==> config.mk <==
export PLATFORM = ihp-sg13g2
export DESIGN_NAME = adc_sample_ascii_streamer
export DESIGN_NICKNAME = d
export VERILOG_FILES = /design/src/rtl/adc_sample_ascii_streamer.sv
export SDC_FILE = /design/constraint.sdc
export NUM_CORES = 1
export LEC_CHECK = 0
export BUFFER_PORTS_ARGS = -buffer_cell sg13g2_buf_1
export CORE_UTILIZATION = 51
export DETAILED_ROUTE_END_ITERATION = 12
export PLACE_DENSITY_LB_ADDON = 0.2
export SETUP_SLACK_MARGIN = 0.15
export SYNTH_ARGS = -nofsm -noshare
export SYNTH_HDL_FRONTEND = slang
export SYNTH_SLANG_ARGS = --single-unit
==> constraint.sdc <==
create_clock -name i_clk -period 1.15 [get_ports i_clk]
set_input_delay 0.115 -clock i_clk [delete_from_list [all_inputs] [get_ports i_clk]]
set_output_delay 0.115 -clock i_clk [all_outputs]
set_load 0.03 [all_outputs]
==> src/rtl/adc_sample_ascii_streamer.sv <==
// Captures 12-bit ADC samples into a one-deep buffer, renders each as three ASCII hex
// characters (optionally followed by CR LF) and hands them one at a time to a UART transmitter.
`timescale 1ns/1ps

module adc_sample_ascii_streamer #(
    parameter bit SEND_CRLF = 1'b1,
    parameter bit UPPERCASE = 1'b1
) (
    input  logic        i_clk,
    input  logic        i_rst_n,
    input  logic        i_adc_dv,
    input  logic [11:0] i_adc_data,
    output logic [7:0]  o_byte_to_send,
    output logic        o_data_valid,
    input  logic        i_good_to_reset_dv,
    input  logic        i_send_complete,
    output logic        o_busy,
    output logic [7:0]  o_overrun_cnt
);

    localparam logic [2:0] LAST_K = SEND_CRLF ? 3'd4 : 3'd2;

    typedef enum logic [1:0] {
        IDLE,
        LOAD,
        HANDSHAKE,
        WAIT_DONE
    } state_e;

    state_e      state_q, state_d;
    logic [11:0] buf_q, buf_d;
    logic        full_q, full_d;
    logic [11:0] frame_q, frame_d;
    logic [2:0]  k_q, k_d;
    logic [7:0]  byte_q, byte_d;
    logic        valid_q, valid_d;
    logic [7:0]  ovr_q, ovr_d;
    logic        consume;

    function automatic logic [7:0] hex_char(input logic [3:0] n);
        if (n < 4'd10) begin
            return 8'h30 + {4'h0, n};
        end
        return (UPPERCASE ? 8'h41 : 8'h61) + {4'h0, n} - 8'd10;
    endfunction

    function automatic logic [7:0] frame_char(input logic [11:0] frame, input logic [2:0] k);
        case (k)
            3'd0:    return hex_char(frame[11:8]);
            3'd1:    return hex_char(frame[7:4]);
            3'd2:    return hex_char(frame[3:0]);
            3'd3:    return 8'h0D;
            default: return 8'h0A;
        endcase
    endfunction

    // The FSM drains the buffer only from IDLE; a sample landing in that same cycle is not an overrun.
    assign consume = (state_q == IDLE) && full_q;

    always_comb begin
        // NOTE: every _d gets its hold value first so no path through the block infers a latch.
        state_d = state_q;
        buf_d   = buf_q;
        full_d  = full_q;
        frame_d = frame_q;
        k_d     = k_q;
        byte_d  = byte_q;
        valid_d = valid_q;
        ovr_d   = ovr_q;

        if (i_adc_dv) begin
            buf_d  = i_adc_data;
            full_d = 1'b1;
            if (full_q && !consume && (ovr_q != 8'hFF)) begin
                ovr_d = ovr_q + 8'd1;
            end
        end else if (consume) begin
            full_d = 1'b0;
        end

        case (state_q)
            IDLE: begin
                if (full_q) begin
                    frame_d = buf_q;
                    k_d     = 3'd0;
                    state_d = LOAD;
                end
            end
            LOAD: begin
                byte_d  = frame_char(frame_q, k_q);
                valid_d = 1'b1;
                state_d = HANDSHAKE;
            end
            HANDSHAKE: begin
                if (i_good_to_reset_dv) begin
                    valid_d = 1'b0;
                    if (i_send_complete) begin
                        if (k_q == LAST_K) begin
                            state_d = IDLE;
                        end else begin
                            k_d     = k_q + 3'd1;
                            state_d = LOAD;
                        end
                    end else begin
                        state_d = WAIT_DONE;
                    end
                end
            end
            WAIT_DONE: begin
                if (i_send_complete) begin
                    if (k_q == LAST_K) begin
                        state_d = IDLE;
                    end else begin
                        k_d     = k_q + 3'd1;
                        state_d = LOAD;
                    end
                end
            end
            default: state_d = IDLE;
        endcase
    end

    // NOTE: non-blocking assignments so every flop samples the pre-edge value of its peers.
    always_ff @(posedge i_clk or negedge i_rst_n) begin
        if (!i_rst_n) begin
            state_q <= IDLE;
            buf_q   <= '0;
            full_q  <= 1'b0;
            frame_q <= '0;
            k_q     <= '0;
            byte_q  <= '0;
            valid_q <= 1'b0;
            ovr_q   <= '0;
        end else begin
            state_q <= state_d;
            buf_q   <= buf_d;
            full_q  <= full_d;
            frame_q <= frame_d;
            k_q     <= k_d;
            byte_q  <= byte_d;
            valid_q <= valid_d;
            ovr_q   <= ovr_d;
        end
    end

    assign o_byte_to_send = byte_q;
    assign o_data_valid   = valid_q;
    assign o_overrun_cnt  = ovr_q;
    assign o_busy         = !((state_q == IDLE) && !full_q);

endmodule

==> ihp-sg13g2_excerpts/config.mk <==
# Some lines of ihp-sg13g2/config.mk
# The design's config.mk overrides what is set with ?=.
export DONT_USE_CELLS += \
sg13g2_lgcp_1 \
sg13g2_sighold \
sg13g2_slgcp_1 \
sg13g2_dfrbp_2
export MIN_ROUTING_LAYER    ?= Metal2
export MAX_ROUTING_LAYER    ?= Metal5
==> ihp-sg13g2_excerpts/tech.lef <==
# Some lines of ihp-sg13g2/lef/sg13g2_tech.lef
LAYER Metal1
  TYPE ROUTING ;
  DIRECTION HORIZONTAL ;
  PITCH 0.42 ;
  WIDTH 0.16 ;
END Metal1
LAYER Metal2
  TYPE ROUTING ;
  DIRECTION VERTICAL ;
  PITCH 0.48 ;
  WIDTH 0.20 ;
END Metal2
LAYER Metal3
  TYPE ROUTING ;
  DIRECTION HORIZONTAL ;
  PITCH 0.42 ;
  WIDTH 0.20 ;
END Metal3
LAYER Metal4
  TYPE ROUTING ;
  DIRECTION VERTICAL ;
  PITCH 0.48 ;
  WIDTH 0.20 ;
END Metal4
LAYER Metal5
  TYPE ROUTING ;
  DIRECTION HORIZONTAL ;
  PITCH 0.42 ;
  WIDTH 0.20 ;
END Metal5
# Some lines of ihp-sg13g2/lef/sg13g2_stdcell.lef
SITE CoreSite
  CLASS CORE ;
  SIZE 0.48 BY 3.78 ;
END CoreSite
==> ihp-sg13g2_excerpts/setRC.tcl <==
# Some lines of ihp-sg13g2/setRC.tcl
# Resistance in kohm and capacitance in pF, per um of wire. Final timing uses extracted values instead.
set_layer_rc -layer Metal2 -resistance 2.53519E-03 -capacitance 1.69121E-04
set_layer_rc -layer Metal3 -resistance 1.54329E-03 -capacitance 1.82832E-04
set_layer_rc -layer Metal4 -resistance 6.31424E-04 -capacitance 1.66454E-04
set_layer_rc -layer Metal5 -resistance 6.84051E-04 -capacitance 8.57431E-05
set_wire_rc -signal -resistance 2.07259E-03 -capacitance 1.73072E-04
set_wire_rc -clock -resistance 2.48603E-03 -capacitance 1.44812E-04
==> ihp-sg13g2_excerpts/cells.lib <==
/* Excerpt of the cell library that the flow read, with its values unchanged. Cells: for some kinds
   of gate, the type with the most total area after synthesis (run 1). Some cells of the worst setup
   path after synthesis (run 1) are included. Delay tables are given for some arcs of that path, cut
   to the rows and columns near its slews and loads. Where several tables fit an arc's edges, the
   slowest sets its delay; tables that set no delay on this path are left out. Everything else is
   left out. */
/* ihp-sg13g2/lib/sg13g2_stdcell_typ_1p20V_25C.lib */
library (sg13g2_stdcell_typ_1p20V_25C) {
  delay_model : table_lookup;
  capacitive_load_unit (1,pf);
  leakage_power_unit : "1pW";
  time_unit : "1ns";
  voltage_unit : "1V";
  nom_temperature : 25;
  nom_voltage : 1.2;
  operating_conditions (sg13g2_stdcell_typ_1p20V_25C) {
    process : 1;
    temperature : 25;
    voltage : 1.2;
  }
  lu_table_template (TIMING_DELAY_7x7ds1) {
    variable_1 : input_net_transition;
    variable_2 : total_output_net_capacitance;
  }
  cell (sg13g2_and4_1) {
    area : 14.5152;
    pin (X) {
      direction : "output";
      function : "(A*B*C*D)";
      timing () {
        related_pin : "D";
        timing_sense : positive_unate;
        timing_type : combinational;
        cell_rise (TIMING_DELAY_7x7ds1) {
          index_1 ("0.0186, 0.0966, 0.174");
          index_2 ("0.001, 0.0234, 0.039");
          values ( \
            "0.139669, 0.222515, 0.268042", \
            "0.167619, 0.250848, 0.296248", \
            "0.188147, 0.272422, 0.317811" \
          );
        }
      }
    }
    pin (A) {
      direction : "input";
      capacitance : 0.00236977;
    }
    pin (B) {
      direction : "input";
      capacitance : 0.00249579;
    }
    pin (C) {
      direction : "input";
      capacitance : 0.00249119;
    }
    pin (D) {
      direction : "input";
      capacitance : 0.00249915;
    }
  }
  cell (sg13g2_and4_2) {
    area : 16.3296;
    pin (X) {
      direction : "output";
      function : "(A*B*C*D)";
      timing () {
        related_pin : "D";
        timing_sense : positive_unate;
        timing_type : combinational;
        cell_rise (TIMING_DELAY_7x7ds1) {
          index_1 ("0.0186, 0.0966");
          index_2 ("0.001, 0.0468");
          values ( \
            "0.16799, 0.266941", \
            "0.1966, 0.295924" \
          );
        }
      }
    }
    pin (A) {
      direction : "input";
      capacitance : 0.00237367;
    }
    pin (B) {
      direction : "input";
      capacitance : 0.00249258;
    }
    pin (C) {
      direction : "input";
      capacitance : 0.00249039;
    }
    pin (D) {
      direction : "input";
      capacitance : 0.0024971;
    }
  }
  cell (sg13g2_buf_8) {
    area : 23.5872;
    pin (X) {
      direction : "output";
      function : "A";
      timing () {
        related_pin : "A";
        timing_sense : positive_unate;
        timing_type : combinational;
        cell_rise (TIMING_DELAY_7x7ds1) {
          index_1 ("0.0186, 0.0966");
          index_2 ("0.001, 0.1872");
          values ( \
            "0.0558704, 0.128711", \
            "0.0936785, 0.167695" \
          );
        }
      }
    }
    pin (A) {
      direction : "input";
      capacitance : 0.00856578;
    }
  }
  cell (sg13g2_dfrbpq_1) {
    area : 48.9888;
    cell_leakage_power : 510.516;
    pin (Q) {
      direction : "output";
      function : "IQ";
      timing () {
        related_pin : "CLK";
        timing_sense : non_unate;
        timing_type : rising_edge;
        cell_rise (TIMING_DELAY_7x7ds1) {
          index_1 ("0.0186, 0.0966");
          index_2 ("0.001, 0.0234, 0.039");
          values ( \
            "0.156312, 0.221556, 0.264872", \
            "0.193883, 0.259702, 0.303134" \
          );
        }
      }
    }
    pin (CLK) {
      direction : "input";
      capacitance : 0.00276968;
    }
    pin (D) {
      direction : "input";
      capacitance : 0.00141962;
    }
    pin (RESET_B) {
      direction : "input";
      capacitance : 0.00508666;
    }
    ff (IQ,IQN) {
      clear : "RESET_B'";
      clocked_on : "CLK";
      next_state : "D";
    }
  }
  cell (sg13g2_mux2_1) {
    area : 18.144;
    cell_leakage_power : 246.339;
    pin (X) {
      direction : "output";
      function : "(!S*A0)+(S*A1)";
      timing () {
        related_pin : "S";
        timing_sense : negative_unate;
        timing_type : combinational;
        when : "(A0 * !A1)";
        cell_rise (TIMING_DELAY_7x7ds1) {
          index_1 ("0.0966, 0.174");
          index_2 ("0.001, 0.0234");
          values ( \
            "0.148863, 0.218209", \
            "0.169573, 0.238893" \
          );
        }
      }
    }
    pin (A0) {
      direction : "input";
      capacitance : 0.00278055;
    }
    pin (A1) {
      direction : "input";
      capacitance : 0.00288461;
    }
    pin (S) {
      direction : "input";
      capacitance : 0.00505031;
    }
  }
  cell (sg13g2_nand2b_1) {
    area : 9.072;
    cell_leakage_power : 128.618;
    pin (Y) {
      direction : "output";
      function : "!(!A_N*B)";
    }
    pin (A_N) {
      direction : "input";
      capacitance : 0.00224218;
    }
    pin (B) {
      direction : "input";
      capacitance : 0.00302537;
    }
  }
  cell (sg13g2_nand3_1) {
    area : 9.072;
    pin (Y) {
      direction : "output";
      function : "!(A*B*C)";
      timing () {
        related_pin : "C";
        timing_sense : negative_unate;
        timing_type : combinational;
        cell_fall (TIMING_DELAY_7x7ds1) {
          index_1 ("0.0186, 0.0966");
          index_2 ("0.001, 0.0234");
          values ( \
            "0.0571511, 0.192513", \
            "0.0828929, 0.223763" \
          );
        }
      }
    }
    pin (A) {
      direction : "input";
      capacitance : 0.00287977;
    }
    pin (B) {
      direction : "input";
      capacitance : 0.00300949;
    }
    pin (C) {
      direction : "input";
      capacitance : 0.00297917;
    }
  }
  cell (sg13g2_nor2_1) {
    area : 7.2576;
    cell_leakage_power : 82.9235;
    pin (Y) {
      direction : "output";
      function : "!(A+B)";
    }
    pin (A) {
      direction : "input";
      capacitance : 0.00304068;
    }
    pin (B) {
      direction : "input";
      capacitance : 0.00291906;
    }
  }
  cell (sg13g2_o21ai_1) {
    area : 9.072;
    cell_leakage_power : 126.64;
    pin (Y) {
      direction : "output";
      function : "!((A1+A2)*B1)";
    }
    pin (A1) {
      direction : "input";
      capacitance : 0.00337155;
    }
    pin (A2) {
      direction : "input";
      capacitance : 0.0033406;
    }
    pin (B1) {
      direction : "input";
      capacitance : 0.00320963;
    }
  }
  cell (sg13g2_or2_1) {
    area : 9.072;
    pin (X) {
      direction : "output";
      function : "(A+B)";
      timing () {
        related_pin : "B";
        timing_sense : positive_unate;
        timing_type : combinational;
        cell_rise (TIMING_DELAY_7x7ds1) {
          index_1 ("0.0966, 0.174");
          index_2 ("0.001, 0.0234, 0.039");
          values ( \
            "0.0863646, 0.152687, 0.196159", \
            "0.107793, 0.174958, 0.218268" \
          );
        }
      }
    }
    pin (A) {
      direction : "input";
      capacitance : 0.00246875;
    }
    pin (B) {
      direction : "input";
      capacitance : 0.00229712;
    }
  }
}
# ---- Word level (Yosys, flattened, before mapping)
# Index checks and enable logic that the tools add are counted.
dict set report classes {
  n_mux 31
  order_cmp 3
  n_addsub 11
  n_eq_ne 11
  n_reduce_logical 17
}
# cell count
set op_table {}
lappend op_table {{$mux W8} 6}
lappend op_table {{$pmux W8 S4} 1}
lappend op_table {{$add A7 B4 Y8 const A} 3}
lappend op_table {{$sub A8 B4 Y8 const B} 3}
lappend op_table {{$add A6 B4 Y7 const A} 3}
lappend op_table {{$mux W1} 13}
lappend op_table {{$lt A4 B4 Y1 const B} 3}
lappend op_table {{$mux W3} 4}
lappend op_table {{$pmux W3 S3} 1}
lappend op_table {{$add A8 B1 Y8 const B} 1}
lappend op_table {{$mux W2} 4}
lappend op_table {{$ne A8 B8 Y1 const B} 1}
lappend op_table {{$pmux W2 S4} 1}
lappend op_table {{$eq A3 B2 Y1 const B} 2}
lappend op_table {{$ne A2 B2 Y1 const B} 3}
lappend op_table {{$reduce_and A2 Y1} 3}
lappend op_table {{$reduce_and A3 Y1} 2}
lappend op_table {{$eq A2 B2 Y1 const B} 2}
lappend op_table {{$logic_and A1 B1 Y1} 4}
lappend op_table {{$reduce_bool A2 Y1} 2}
lappend op_table {{$add A3 B1 Y3 const B} 1}
lappend op_table {{$eq A3 B1 Y1 const B} 1}
lappend op_table {{$eq A3 B3 Y1 const B} 1}
lappend op_table {{$logic_not A1 Y1} 3}
lappend op_table {{other kinds (5)} 5}
dict set report totals {
  word_cells 81
  regBits 47
}

# ---- Longest topological paths before layout
# Gate-level depths: netlist (run 1).
dict set report logic_depth {
  ltp_word 6
  mapped_depth 6
  mapped_depth_nobuf 5
}

# ---- Worst setup path after synthesis (run 1)
# OpenSTA, ideal clock, no wires.
dict set report synth_path {
  path_type {reg-to-reg}
  startpoint {reg state_q[1]}
  endpoint {reg ovr_q[6] (netlist: o_overrun_cnt[6])}
  synth_period_minus_slack_ns 1.172
  slack_ns -0.022
  t_arrival_ns 1.052
  setup_time_ns 0.120
  path_stages_with_launch 7
  required_ns 1.030
  path_buffers 1
  cell_sequence {dfrbpq_1 -> or2_1 -> and4_1 -> buf_8 -> and4_2 -> nand3_1 -> mux2_1}
}
dict set report synth_between {
  elab_chain_cells 6
}
# item line_no
set synth_rtl {}
lappend synth_rtl {{from (decl)} 30} ;# state_e state_q, state_d;
lappend synth_rtl {{from (signal assigned)} 135} ;# state_q <= state_d;
lappend synth_rtl {{$logic_not A2 Y1} 58} ;# assign consume = (state_q == IDLE) && full_q;
lappend synth_rtl {{$logic_and A1 B1 Y1} 58}
lappend synth_rtl {{$logic_not A1 Y1} 74} ;# if (full_q && !consume && (ovr_q != 8'hFF)) begin
lappend synth_rtl {{$logic_and A1 B1 Y1 (2 in a row)} 74}
lappend synth_rtl {{$reduce_and A2 Y1 (no line)} --}
lappend synth_rtl {{to (signal assigned)} 142} ;# ovr_q <= ovr_d;
lappend synth_rtl {{to (decl)} 37} ;# logic [7:0] ovr_q, ovr_d;
# Every way passes these cells.
# A chain may end at the register's enable or synchronous reset.

# ---- Final worst setup path (run 1)
# Same ends and word-level chain as after synthesis.

# ---- Cells and area after synthesis (run 1), for the excerpt's cell types
# lib_cell count total_area_um2
set synth_cells_by_type {}
lappend synth_cells_by_type {dfrbpq_1 45 2204.5}
lappend synth_cells_by_type {mux2_1 30 544.3}
lappend synth_cells_by_type {o21ai_1 17 154.2}
lappend synth_cells_by_type {nand2b_1 12 108.9}
lappend synth_cells_by_type {nor2_1 12 87.1}
lappend synth_cells_by_type {nand3_1 6 54.4}
lappend synth_cells_by_type {and4_1 3 43.5}
lappend synth_cells_by_type {or2_1 4 36.3}
lappend synth_cells_by_type {buf_8 1 23.6}
lappend synth_cells_by_type {and4_2 1 16.3}
lappend synth_cells_by_type {{types not in the excerpt (18)} 76 671.1}
lappend synth_cells_by_type {total 207 3944.3}

# ---- Slew, load and delay along the worst setup path after synthesis (run 1)
# OpenSTA, ideal clock, no wires.
dict set report synth_path_start {
  path_type {reg-to-reg}
  launch_clock_arrival_ns 0.0000
}
# lib_cell pins edges input_transition_ns load_cap_pF cell_delay_ns out_arrival_ns
set synth_path_arcs {}
lappend synth_path_arcs {dfrbpq_1 {CLK -> Q} {rise -> rise} 0.0000 0.0256 0.2184 0.2184}
lappend synth_path_arcs {or2_1 {B -> X} {rise -> rise} 0.1117 0.0051 0.1028 0.3213}
lappend synth_path_arcs {and4_1 {D -> X} {rise -> rise} 0.0345 0.0087 0.1739 0.4952}
lappend synth_path_arcs {buf_8 {A -> X} {rise -> rise} 0.0626 0.0204 0.0849 0.5800}
lappend synth_path_arcs {and4_2 {D -> X} {rise -> rise} 0.0257 0.0138 0.1983 0.7784}
lappend synth_path_arcs {nand3_1 {C -> Y} {rise -> fall} 0.0669 0.0082 0.1174 0.8958}
lappend synth_path_arcs {mux2_1 {S -> X} {fall -> rise} 0.1181 0.0014 0.1559 1.0517}
dict set report synth_capture {
  t_arrival_ns 1.0517
  required_ns 1.0297
  slack_ns -0.0220
}

==> results of run 1 <==
flip-flops by register name, summed over array words and instances (netlist names):
name,flops
o_overrun_cnt,8
o_data_valid,1
frame_q,12
o_byte_to_send,6
buf_q,12
state_q,2
k_q,3
full_q,1
how the worst max path moves through the flow:
stage                    start                to  slack, ns  cells past startpoint
global route        state_q[1]  o_overrun_cnt[6]       0.07                      5
CTS                 state_q[0]  o_overrun_cnt[6]       0.12                      5
global placement    state_q[0]  o_overrun_cnt[6]       0.08                      5
floorplan           state_q[1]  o_overrun_cnt[6]       0.02                      6
detailed placement  state_q[0]  o_overrun_cnt[6]       0.07                      5
finish              state_q[1]  o_overrun_cnt[6]       0.13                      5
routing by layer:
metal | part of all wire (%) | wire (µm) | GRT usage (%)
Metal3 | 45 | 2710 | 9.19
Metal5 | 0 | 0 | 0
Metal4 | 2.5 | 149 | 0.0307
Metal2 | 53 | 3160 | 14.8
report_power, final:
group,internal [mW],switching (mW)
Combinational,0.855,0.942
Clock,0.295,0.329
Sequential,2.88,0.351
logic make-up (layout without fill, tap and decap cells):
| kind of cell | after synthesis | after routing | synth area share, % |
|---|---|---|---|
| AO/OA/AOI/OAI | 39 | 39 | 10.1 |
| XOR/XNOR | 1 | 1 | 0.368 |
| buffers and inverters | 25 | 92 | 4.37 |
| flip-flops | 45 | 45 | 55.9 |
| multiplexers | 30 | 30 | 13.8 |
| other | 1 | 1 | 0.184 |
| AND/OR/NAND/NOR | 66 | 66 | 15.3 |
cells in the final DEF (no fill, tap or decap):
master / netlist / final
sg13g2_buf_2: 1 / 5
sg13g2_and2_1: 5 / 5
sg13g2_or2_1: 4 / 4
sg13g2_nand3b_1: 1 / 1
sg13g2_nand2b_2: 0 / 2
sg13g2_a21oi_1: 9 / 9
sg13g2_buf_1: 8 / 58
sg13g2_nor3_2: 0 / 2
sg13g2_or3_1: 2 / 2
sg13g2_dfrbpq_2: 0 / 3
sg13g2_mux2_1: 30 / 30
sg13g2_o21ai_1: 17 / 17
sg13g2_a221oi_1: 3 / 3
sg13g2_nor2b_1: 2 / 2
sg13g2_nand2b_1: 12 / 10
sg13g2_nand4_1: 2 / 2
sg13g2_xnor2_1: 1 / 1
sg13g2_nor3_1: 5 / 3
sg13g2_a21o_1: 5 / 5
sg13g2_nand3_1: 6 / 6
sg13g2_nand2_1: 9 / 9
sg13g2_tielo: 1 / 1
sg13g2_nor2_1: 12 / 11
sg13g2_and3_1: 1 / 1
sg13g2_dfrbpq_1: 45 / 42
sg13g2_buf_4: 0 / 11
sg13g2_inv_1: 15 / 18
sg13g2_and4_2: 1 / 1
sg13g2_nor2_2: 0 / 1
sg13g2_a22oi_1: 5 / 5
sg13g2_and4_1: 3 / 3
sg13g2_nor4_2: 0 / 1
layout make-up:
class                           instances  area, µm²  area share (%)
Sequential cell                        45       2210            48.7
Multi-Input combinational cell        136       1600            35.2
Timing Repair Buffer                   65        495            10.9
Clock buffer                            9        131            2.88
Inverter                               15       81.6            1.80
Clock inverter                          3       16.3           0.360
Tie cell                                1       7.26           0.160
through the flow:
stage / power (mW) / hold slack (ns) / cells / utilization [%]
final: 5.66 / 0.0636 / 274 / 62.5
after global routing: 6.01 / 0.0500 / 274 / 62.5
after CTS: 5.62 / 0.0477 / 271 / 61.5
after detailed placement: 4.94 / 0.277 / 254 / 58.9
after global placement: 4.91 / 0.272 / 254 / 58.9
after floorplan: 4.48 / 0.190 / 207 / -
worst max-delay path: stages (launching register included):
cell             delay [ns]
sg13g2_dfrbpq_2        0.19
sg13g2_or2_1           0.09
sg13g2_and4_1          0.15
sg13g2_and4_2          0.21
sg13g2_nand3_1         0.12
sg13g2_mux2_1          0.16
repair_timing:
| item | in CTS | in global routing |
|---|---|---|
| pin swaps | 3 | 3 |
| resized for setup | 2 | 11 |
| endpoints found under the setup margin | 19 | 23 |
| hold buffers | 0 | 0 |
| setup buffers | 5 | 3 |
==> flow_results.org, run 1 <==
** Pwr
- VDD sags by at most 16.0 mV.
- For this design the static power due to leakage is 194 nW.
- In this run the power density over the cells is 1250 nW/µm².

** Cells and area
- Of the cells placed in the final design, the portion with a size suffix greater than 1 is 9.49%.
- Final instance area :: 4540 µm²
- After the last flow step, the layout net total stands at 290.
- The number of antenna diodes in the final layout is 0.
- Fill cells :: 372
- Area Growth Syn to Fin :: 15.1%

** Setup path
- Crit path arrival time :: 1.13 ns
- The worst register-to-register path has a depth of 5.
- In this run the critical register-to-register path is captured at o_overrun_cnt[6].
- The worst setup path is launched from a flip-flop.
- Data required time of the critical path :: 1.26 ns
- In this run the worst path has a maximum fanout of 3.
- Category of the critical setup timing path :: flip-flop to flip-flop
- Startpoint of the worst-slack reg-to-reg timing path :: state_q[1]
- The worst setup path is captured at a flip-flop.
- Across all register-to-register paths, the minimum setup slack is 0.13 ns.

** Timing
- Max-slew violation count :: 0
- Dividing the final minimum period by the clock period gives 89.0%.
- Final setup vio count :: 0
- Slew margin rel. :: 91.3%
- Worst-case setup margin in the final layout :: 0.126 ns
- Final period demand of the worst path :: 1.02 ns
- Summed negative setup slack over all endpoints :: 0 ns
- For the final database, setup skew stands at 0.00643 ns.
- Max Clk Rate :: 977 MHz
- Final Hold Violating Endpoints :: 0
- Slew at the pin with the worst max-slew slack :: 0.218 ns
- Setup repair after global routing could not meet its margin everywhere.
- The number of max-fanout violations in the final report is 0.

** Detailed routing
- Post-detailed-route via-to-cell ratio :: 5.83
- Routed wire length :: 6.02 mm
- Once detail routing completed, the nets flagged for antenna violations numbered 0.
- The pre-antenna-repair detailed-routing pass consisted of 4 iterations.
- DRC marker count from the first detailed-route iteration :: 88
- Drt wl/cell :: 22.0 µm
- Vias after detailed routing :: 1597
- Number of remaining DRC errors :: 0

** Global route
- In the global route stage, overall resource usage came out at 5.83%.
- Largest net degree at the start of global routing :: 9
- Vias in the first global route :: 1667
- Total congestion overflow after global routing :: 0
- The first global-routing pass estimated 9.99 mm of wire.
- Initial antenna violation count :: 0

** Clock tree
- CTS tree :: built
- H-tree levels :: 3
- Clock sink count :: 45
- CTS clock-pin slew for the worst setup and hold paths :: 0.04 ns
- Clk root buf :: sg13g2_buf_4
- Counting along the longest clock path gives a buffer depth of 2.
- Clock tree synthesis inserted a total of 9 buffers.
- Clock latency on the worst-skew pair, taken at its later pin, is 0.23 ns.

** Die
- Initial standard-cell utilization of the core :: 54.3%
- Die extent in x :: 123 µm
- Number of well taps :: 0
- Core Footprint :: 7260 µm²
- The floorplan step defined a die boundary enclosing 15100 µm².
- Vertical extent of the die :: 123 µm
- During I/O placement, the number of pins put on the boundary was 35.
- Number of rows in the core area :: 22

** Outcome
- Result of the run :: finished, final reports clean

** Worst hold path
- Endpoint of the worst hold-timing path :: state_q[1]
- Startpoint of the tightest hold check path :: i_send_complete
- Hold Path Depth :: 2
- The min-delay analysis places its worst path in the category input pin to flip-flop.

** Logic synthesis
- In this run, distinct cell masters in the synthesized netlist total 28.
- Synth Cell Area :: 3940 µm²
- Number of synthesized register bits :: 45
- Dominant cells by area after synthesis :: sg13g2_dfrbpq_1 56%, sg13g2_mux2_1 14%, sg13g2_o21ai_1 3.9%
- Number of standard cells after synthesis :: 207
- Cell type contributing the most total cell area after synthesis :: sg13g2_dfrbpq_1
- For this run, the number of Yosys warnings is 1.
- Proportion of netlist area held by the largest area contributor :: 55.9%
- Average footprint of a synthesized cell :: 19.1 µm²
- In the post-synthesis netlist, the cell with the most instances is sg13g2_dfrbpq_1.
- Sequential cells were found to cover 55.9% of the synthesized design area.
- In the synthesized netlist the dominant register cell turns out to be sg13g2_dfrbpq_1.
- By count the netlist is led by 45 x sg13g2_dfrbpq_1, 30 x sg13g2_mux2_1, 17 x sg13g2_o21ai_1.
- The number of nets in the synthesized netlist is 224.

** Placed design
- OpenSTA, run right after detailed placement, puts the worst setup slack at 0.0679 ns.
- Final weighted congestion of routability-driven global placement :: 0.548
- Total cell area at the placement stage :: 4280 µm²
- Detailed placement finished with a half-perimeter wire length of 4.60 mm.
- Count of port buffers added during placement :: 33

** Run
- The tool flagged a number of max-cap violations equal to 0.
Note: power is estimated with default switching activity, not from simulation.
==> run 2, diff against run 1 <==
--- a/config.mk
+++ b/config.mk
@@ -6,9 +6,11 @@
 export NUM_CORES = 1
 export LEC_CHECK = 0
 export BUFFER_PORTS_ARGS = -buffer_cell sg13g2_buf_1
-export CORE_UTILIZATION = 51
+export CORE_UTILIZATION = 55
 export DETAILED_ROUTE_END_ITERATION = 12
+export HOLD_SLACK_MARGIN = 0.08
 export PLACE_DENSITY_LB_ADDON = 0.2
+export RECOVER_POWER = 25
 export SETUP_SLACK_MARGIN = 0.15
 export SYNTH_ARGS = -nofsm -noshare
 export SYNTH_HDL_FRONTEND = slang
==> constraint.sdc (replaced) <==
create_clock -name i_clk -period 1.3 [get_ports i_clk]
set_input_delay 0.13 -clock i_clk [delete_from_list [all_inputs] [get_ports i_clk]]
set_output_delay 0.13 -clock i_clk [all_outputs]
set_load 0.03 [all_outputs]
==> run 2 against run 1 <==
Via count is 1.7% higher. Routed wire length decreased by 2.3%. Combinational power decreased by 17%. Clock-buffer cell count unchanged. Setup slack better by 0.095 ns. First-iteration DRC count up 47%. Non-clock buffer count shrank 6. Hold slack improved by 0.023 ns. Utilization increased by 2.2 points. Fmax fell by 5.1%. Global-route usage grew 0.22 points. Power decreased by 13%. Critical path type unchanged. Largest power group unchanged. Highest routed layer unchanged.
==> flow_results.org, run 2 (synthesized netlist as in run 1, its figures left out) <==
** Placed design
- Final weighted congestion of routability-driven global placement :: 0.540 (-1.5%)
- The number of buffers added on ports was 33 (unchanged).
- The post-detailed-placement half-perimeter wirelength was 4.46 mm (-3.1%).

** Timing
- Final period demand of the worst path :: 1.08 ns (+0.0547 ns)
- Summed negative setup slack over all endpoints :: 0 ns (unchanged)
- Max Clk Rate :: 927 MHz (-5.1%)
- The relative slew slack came to 90.1% (-1.2 points).
- The number of max-fanout violations in the final report came to 0 (unchanged).
- The worst setup skew after layout is 0.00336 ns (-0.00307 ns).
- Final worst hold slack :: 0.0870 ns (+0.0234 ns)
- The max-slew violation total from the final report is 0 (unchanged).
- The fraction of the cycle the final worst path needs was 83.0% (-6.1 points).
- Setup repair after global routing left no endpoint under its margin.
- Final setup vio count :: 0 (unchanged)
- The number of endpoints with negative hold slack in the final report came to 0 (unchanged).
- Slew at the pin with the worst max-slew slack :: 0.248 ns (+0.0297 ns)

** Pwr
- The maximum VDD drop came to 14.4 mV (-9.9%).
- PD cells :: 1090 nW/µm² (-13%)
- Static Leak :: 177 nW (-8.5%)

** Setup path
- STA classifies the critical path startpoint as a flip-flop.
- Among cell families on the critical path, the largest total delay comes from simple AND/OR/NAND/NOR gates.
- The maximum single-stage delay on the critical path came to 0.21 ns (about the same).
- The largest individual stage delay along the critical path comes from the cell sg13g2_dfrbpq_2.
- The buffer and inverter count on the worst path came to 1 (+1).
- The endpoint arrival time on the critical path was 1.20 ns (+0.07 ns).
- Data required time of the critical path :: 1.42 ns (+0.16 ns)
- Critical Path Fanout Max :: 5 (+2)
- Traced cell by cell, the critical path runs through or2_1, and4_1, and4_2, buf_2, and4_1, nor2_1.
- The flop-to-flop setup slack was 0.22 ns (+0.10 ns).
- CP Capture Type :: flip-flop
- Category of the critical setup timing path :: flip-flop to flip-flop
- Most used cell along the critical path :: sg13g2_and4_1

** Cells and area
- ANT cells :: 0 (unchanged)
- Layout cell share with drive strength beyond 1 :: 6.34% (-3.1 points)
- Area Growth Syn to Fin :: 14.6%
- The library cell used most frequently in the layout, excluding fill and tap cells, is sg13g2_buf_1.
- The top cell types in the final layout, fill and taps aside, are 47 x sg13g2_buf_1, 43 x sg13g2_dfrbpq_1, 30 x sg13g2_mux2_1.
- The number of nets at the end of the flow is 284 (-2.1%).
- Final Util :: 64.7% (+2.2 points)

** Die
- The number of well taps was 0 (unchanged).
- IO Pins :: 35 (unchanged)
- Die extent in x :: 120 µm (-2.7%)
- The initial core utilization is 56.5% (+2.2 points).
- The area of the die is 14300 µm² (-5.2%).
- Core Footprint :: 6990 µm² (-3.8%)
- Number of rows in the core area :: 22 (unchanged)
- Vertical extent of the die :: 120 µm (-2.7%)

** Global route
- Initial antenna violation count :: 0 (unchanged)
- The maximum number of pins on one net before global-route repair came to 9 (unchanged).
- The total global routing track utilization was 6.05% (+0.22 points).
- The total congestion overflow was 0 (unchanged).
- Global-route wire length before repair :: 9.54 mm (-4.5%)
- Vias in the first global route :: 1605 (-3.7%)

** Detailed routing
- Number of remaining DRC errors :: 0 (unchanged)
- The post-detailed-routing wire length came to 5.88 mm (-2.3%).
- DRC marker count from the first detailed-route iteration :: 129 (+47%)
- Vias after detailed routing :: 1624 (+1.7%)
- The number of nets with antenna violations after routing came to 0 (unchanged).
- Drt first pass iters :: 4 (unchanged)
- The wire length per cell after detailed routing is 22.0 µm (about the same).
- The detailed-route vias per instance was 6.06 (+4.0%).

** Clock tree
- TritonCTS built the clock tree.
- CTS buffer count :: 9 (unchanged)
- The sink count of the clock tree is 45 (unchanged).
- Clk root buf :: sg13g2_buf_4
- The largest buffer count on any clock path came to 2 (unchanged).
- The depth of the CTS H-tree came to 3 (unchanged).
- Insertion delay to the later sink of the worst-skew pair :: 0.23 ns (about the same)
- The clock edge transition at the registers on the reported setup and hold paths came to 0.05 ns (about the same).

** Worst hold path
- The min-delay analysis places its worst path in the category input pin to flip-flop.

** Outcome
- Result of the run :: finished, final reports clean

** Run
- Max-cap violations :: 0 (unchanged)
run 2: cell type report:
type,count,area [µm²]
multi-input combinational,136,1560
clock inverter,3,16.3
inverter,15,81.6
sequential,45,2210
fill,364,2470
clock buffer,9,131
timing repair buffer,59,515
tie,1,7.26
run 2: routing by layer:
| layer | wire length (µm) | up-vias | track usage, % |
|---|---|---|---|
| Metal1 | - | 876 | - |
| Metal2 | 3050 | 719 | 14.9 |
| Metal3 | 2720 | 29 | 9.91 |
| Metal4 | 112 | 0 | 0 |
| Metal5 | 0 | - | 0 |
run 2: metrics by stage:
stage | instances | power, mW | instance area (µm²) | worst slack, ns
6_report | 268 | 4.91 | 4520 | 0.222
5_1_grt | 268 | 5.22 | 4520 | 0.164
4_1_cts | 262 | 4.91 | 4430 | 0.160
3_5_place_dp | 248 | 4.36 | 4250 | 0.173
3_3_place_gp | 248 | 4.34 | 4250 | 0.190
2_1_floorplan | 207 | 3.96 | 3950 | 0.168
run 2: path summary, 6_finish.rpt:
kind                                  start                to  cells past startpoint
max                              state_q[0]  o_overrun_cnt[5]                      6
min                           i_adc_data[7]          buf_q[7]                      2
max reg2reg                      state_q[0]  o_overrun_cnt[5]                      6
min reg2reg                o_overrun_cnt[0]  o_overrun_cnt[0]                      2
max in group asynchronous           i_rst_n         buf_q[10]                      3
min in group asynchronous           i_rst_n  o_overrun_cnt[2]                      1
run 2: what timing repair did:
item / 4_1_cts / 5_1_grt
setup endpoints to repair: 0 / 2
resized for setup: 0 / 1
hold buffers: 2 / 5
setup buffers: 0 / 1
hold endpoints to repair: 2 / 5
run 2: power by group:
group	internal (mW)	switching, mW
logic	0.708	0.777
registers	2.55	0.320
clock network	0.261	0.298
==> run 3, diff against run 2 <==
==> constraint.sdc (replaced) <==
create_clock -name i_clk -period 1.1 [get_ports i_clk]
set_input_delay 0.11 -clock i_clk [delete_from_list [all_inputs] [get_ports i_clk]]
set_output_delay 0.11 -clock i_clk [all_outputs]
set_load 0.03 [all_outputs]
==> run 3 against run 2 <==
Non-clock buffer count is 23 higher. Hold slack improved by 0.074 ns. Cell count grew 10%. Largest cell class unchanged. Clock skew about the same.
==> flow_results.org, run 3 (synthesized netlist as in run 1, its figures left out) <==
** Outcome
- Result of the run :: finished, final reports clean

** Setup path
- The endpoint arrival time on the critical path came to 1.13 ns (-0.07 ns).
- CP Capture Type :: flip-flop
- The flop-to-flop setup slack was 0.08 ns (-0.14 ns).
- Largest stage delay on the critical path :: 0.21 ns (about the same)
- For this design, the slowest cell found on the critical path is sg13g2_and4_2.
- The most critical setup path has its endpoint at o_overrun_cnt[6].
- The endpoint identified for the worst register-to-register timing path is o_overrun_cnt[6].
- Category of the critical setup timing path :: flip-flop to flip-flop
- Worst R2R Path Depth :: 5 (-1)
- The required arrival time at the worst endpoint came to 1.21 ns (-0.21 ns).
- Startpoint of the worst-slack reg-to-reg timing path :: state_q[0]
- Critical path startpoint category :: flip-flop
- In this run the worst setup path begins at state_q[0].
- Critical Path Fanout Max :: 3 (-2)
- Critical path cell sequence :: or2_1, and4_1, and4_2, nand3_1, mux2_1

** Detailed routing
- The detailed-route vias per instance came to 5.76 (-5.0%).
- Uppermost layer routed :: Metal4
- The post-detailed-routing wire length was 6.42 mm (+9.1%).
- Detailed-routed wire length on Metal4 :: 132 µm (+18%)
- The number of nets with antenna violations after routing came to 0 (unchanged).
- The number of DRC markers in iteration 0 was 101 (-22%).
- The Metal2 layer wirelength in the final routing came to 3.56 mm (+17%).
- The wire length per cell after detailed routing came to 21.8 µm (-0.86%).
- Metal3 WL :: 2.73 mm (+0.33%)
- The number of detailed-route iterations in the first pass was 4 (unchanged).
- The final routed DRC violation total was 0 (unchanged).
- Vias after detailed routing :: 1699 (+4.6%)

** Clock tree
- The root buffer cell chosen for the clock tree is sg13g2_buf_4.
- H-tree levels :: 3 (unchanged)
- Bufs on Longest Clock Path :: 2 (unchanged)
- CTS clock-pin slew for the worst setup and hold paths :: 0.05 ns (about the same)
- Clock sink count :: 45 (unchanged)
- TritonCTS built the clock tree.
- Insertion delay to the later sink of the worst-skew pair :: 0.22 ns (about the same)
- The total CTS buffers came to 9 (unchanged).

** Placed design
- The number of buffers added on ports is 33 (unchanged).
- The post-placement cell area is 4300 µm² (+1.2%).
- Half-perimeter wire length of the detailed placement result :: 4.61 mm (+3.4%)
- The worst setup timing slack at the placement stage came to 0.0561 ns (-0.117 ns).
- The number of placed instances, taps included is 251 (+1.2%).
- Final weighted congestion of routability-driven global placement :: 0.524 (-3.1%)

** Global route
- The total global routing track utilization is 6.53% (+0.48 points).
- Vias in the first global route :: 1744 (+8.7%)
- Largest net degree at the start of global routing :: 9 (unchanged)
- The wire length of the first global-routing pass was 10.4 mm (+9.1%).
- Initial antenna violation count :: 0 (unchanged)
- The total congestion overflow was 0 (unchanged).

** Die
- Number of rows in the core area :: 22 (unchanged)
- Vertical extent of the die :: 120 µm (unchanged)
- The core area came to 6990 µm² (unchanged).
- The top-level port count came to 35 (unchanged).
- The number of well taps came to 0 (unchanged).
- Area of the die :: 14300 µm² (unchanged)
- The width of the die came to 120 µm (unchanged).
- Initial standard-cell utilization of the core :: 56.5% (unchanged)

** Timing
- Final period demand of the worst path :: 1.02 ns (-0.0629 ns)
- The aggregate negative setup slack is 0 ns (unchanged).
- The upper clock frequency limit was 985 MHz (+6.2%).
- Slew margin rel. :: 91.4% (+1.2 points)
- The number of max-fanout violations in the final report is 0 (unchanged).
- The worst hold slack is 0.161 ns (+0.0737 ns).
- Final Hold Violating Endpoints :: 0 (unchanged)
- The number of endpoints failing setup at the final stage was 0 (unchanged).
- The fraction of the cycle the final worst path needs came to 92.3% (+9.4 points).
- Setup repair after global routing could not meet its margin everywhere.
- The transition at the pin with the smallest max-transition slack is 0.217 ns (-0.0307 ns).
- The post-layout worst setup margin is 0.0845 ns (-0.137 ns).
- Clk_skew :: 0.00291 ns (-0.000447 ns)
- Max-slew violation count :: 0 (unchanged)

** Cells and area
- The filler cell count in the final layout is 332 (-8.8%).
- Final Util :: 69.5% (+4.8 points)
- Leading cell type in the layout, fill and taps excluded :: sg13g2_buf_1
- Final std cells w/o fill :: 295 (+10%)
- Post-layout nets :: 307 (+8.1%)
- The final instance area came to 4860 µm² (+7.4%).
- The number of antenna cells inserted was 0 (unchanged).
- Compared with the post-synthesis result, the final layout area differs by 23.1%.
- The top cell types in the final layout, fill and taps aside, are 61 x sg13g2_buf_1, 35 x sg13g2_dfrbpq_1, 30 x sg13g2_mux2_1.
- Layout cell share with drive strength beyond 1 :: 12.9% (+6.5 points)

** Worst hold path
- Hold/Removal Path Class :: input pin to flip-flop

** Run
- The number of max-cap violations came to 0 (unchanged).

** Pwr
- Peak supply drop :: 14.5 mV (+0.27%)
- Static Leak :: 163 nW (-8.3%)
- The power per unit of standard cell area came to 1260 nW/µm² (+16%).
- Total Power :: 6.12 mW (+25%)
-- run 3: cell type report --
cell class | instances | area [µm²] | share of cell area, %
repair buffers | 82 | 775 | 16.0
tie cells | 1 | 7.26 | 0.149
clock buffers | 13 | 160 | 3.29
clock inverters | 3 | 16.3 | 0.336
multi-input cells | 136 | 1590 | 32.8
flip-flops and latches | 45 | 2220 | 45.8
inverters | 15 | 81.6 | 1.68
-- run 3: how the worst min path moves through the flow --
| stage | from | slack, ns | depth (start not counted) | to |
|---|---|---|---|---|
| global placement | o_byte_to_send[2] | 0.27 | 2 | o_byte_to_send[2] |
| global route | i_good_to_reset_dv | 0.16 | 4 | o_data_valid |
| floorplan | i_send_complete | 0.18 | 1 | state_q[1] |
| detailed placement | o_byte_to_send[2] | 0.27 | 2 | o_byte_to_send[2] |
| CTS | i_good_to_reset_dv | 0.15 | 4 | o_data_valid |
| finish | i_good_to_reset_dv | 0.16 | 4 | o_data_valid |
-- run 3: repair_timing --
| action | in CTS | in global routing |
|---|---|---|
| endpoints found under the setup margin | 24 | 29 |
| hold buffers | 13 | 0 |
| endpoints found under the hold margin | 13 | 0 |
| setup buffers | 4 | 11 |
| cloned | 0 | 0 |
| resized for setup | 6 | 19 |
| pin swaps | 3 | 5 |
-- run 3: power breakdown --
group / total [mW] / internal (mW) / switching (mW)
Clock: 0.707 / 0.350 / 0.358
Sequential: 3.40 / 3.04 / 0.368
Combinational: 2.01 / 0.997 / 1.01
Total: 6.12 / 4.38 / 1.73
-- run 3: critical path, delay by kind of cell, from the launching register on --
| family | cells | cell delay [ns] |
|---|---|---|
| and+or+nand+nor | 4 | 0.57 |
| muxes | 1 | 0.15 |
| DFF | 1 | 0.19 |
-- run 3: routing by layer --
metal   global-route usage, %  vias to the layer above
Metal2                   16.8                      755
Metal1                      -                      924
Metal3                   9.98                       20
Metal4                  0.134                        0
Metal5                      0                        -
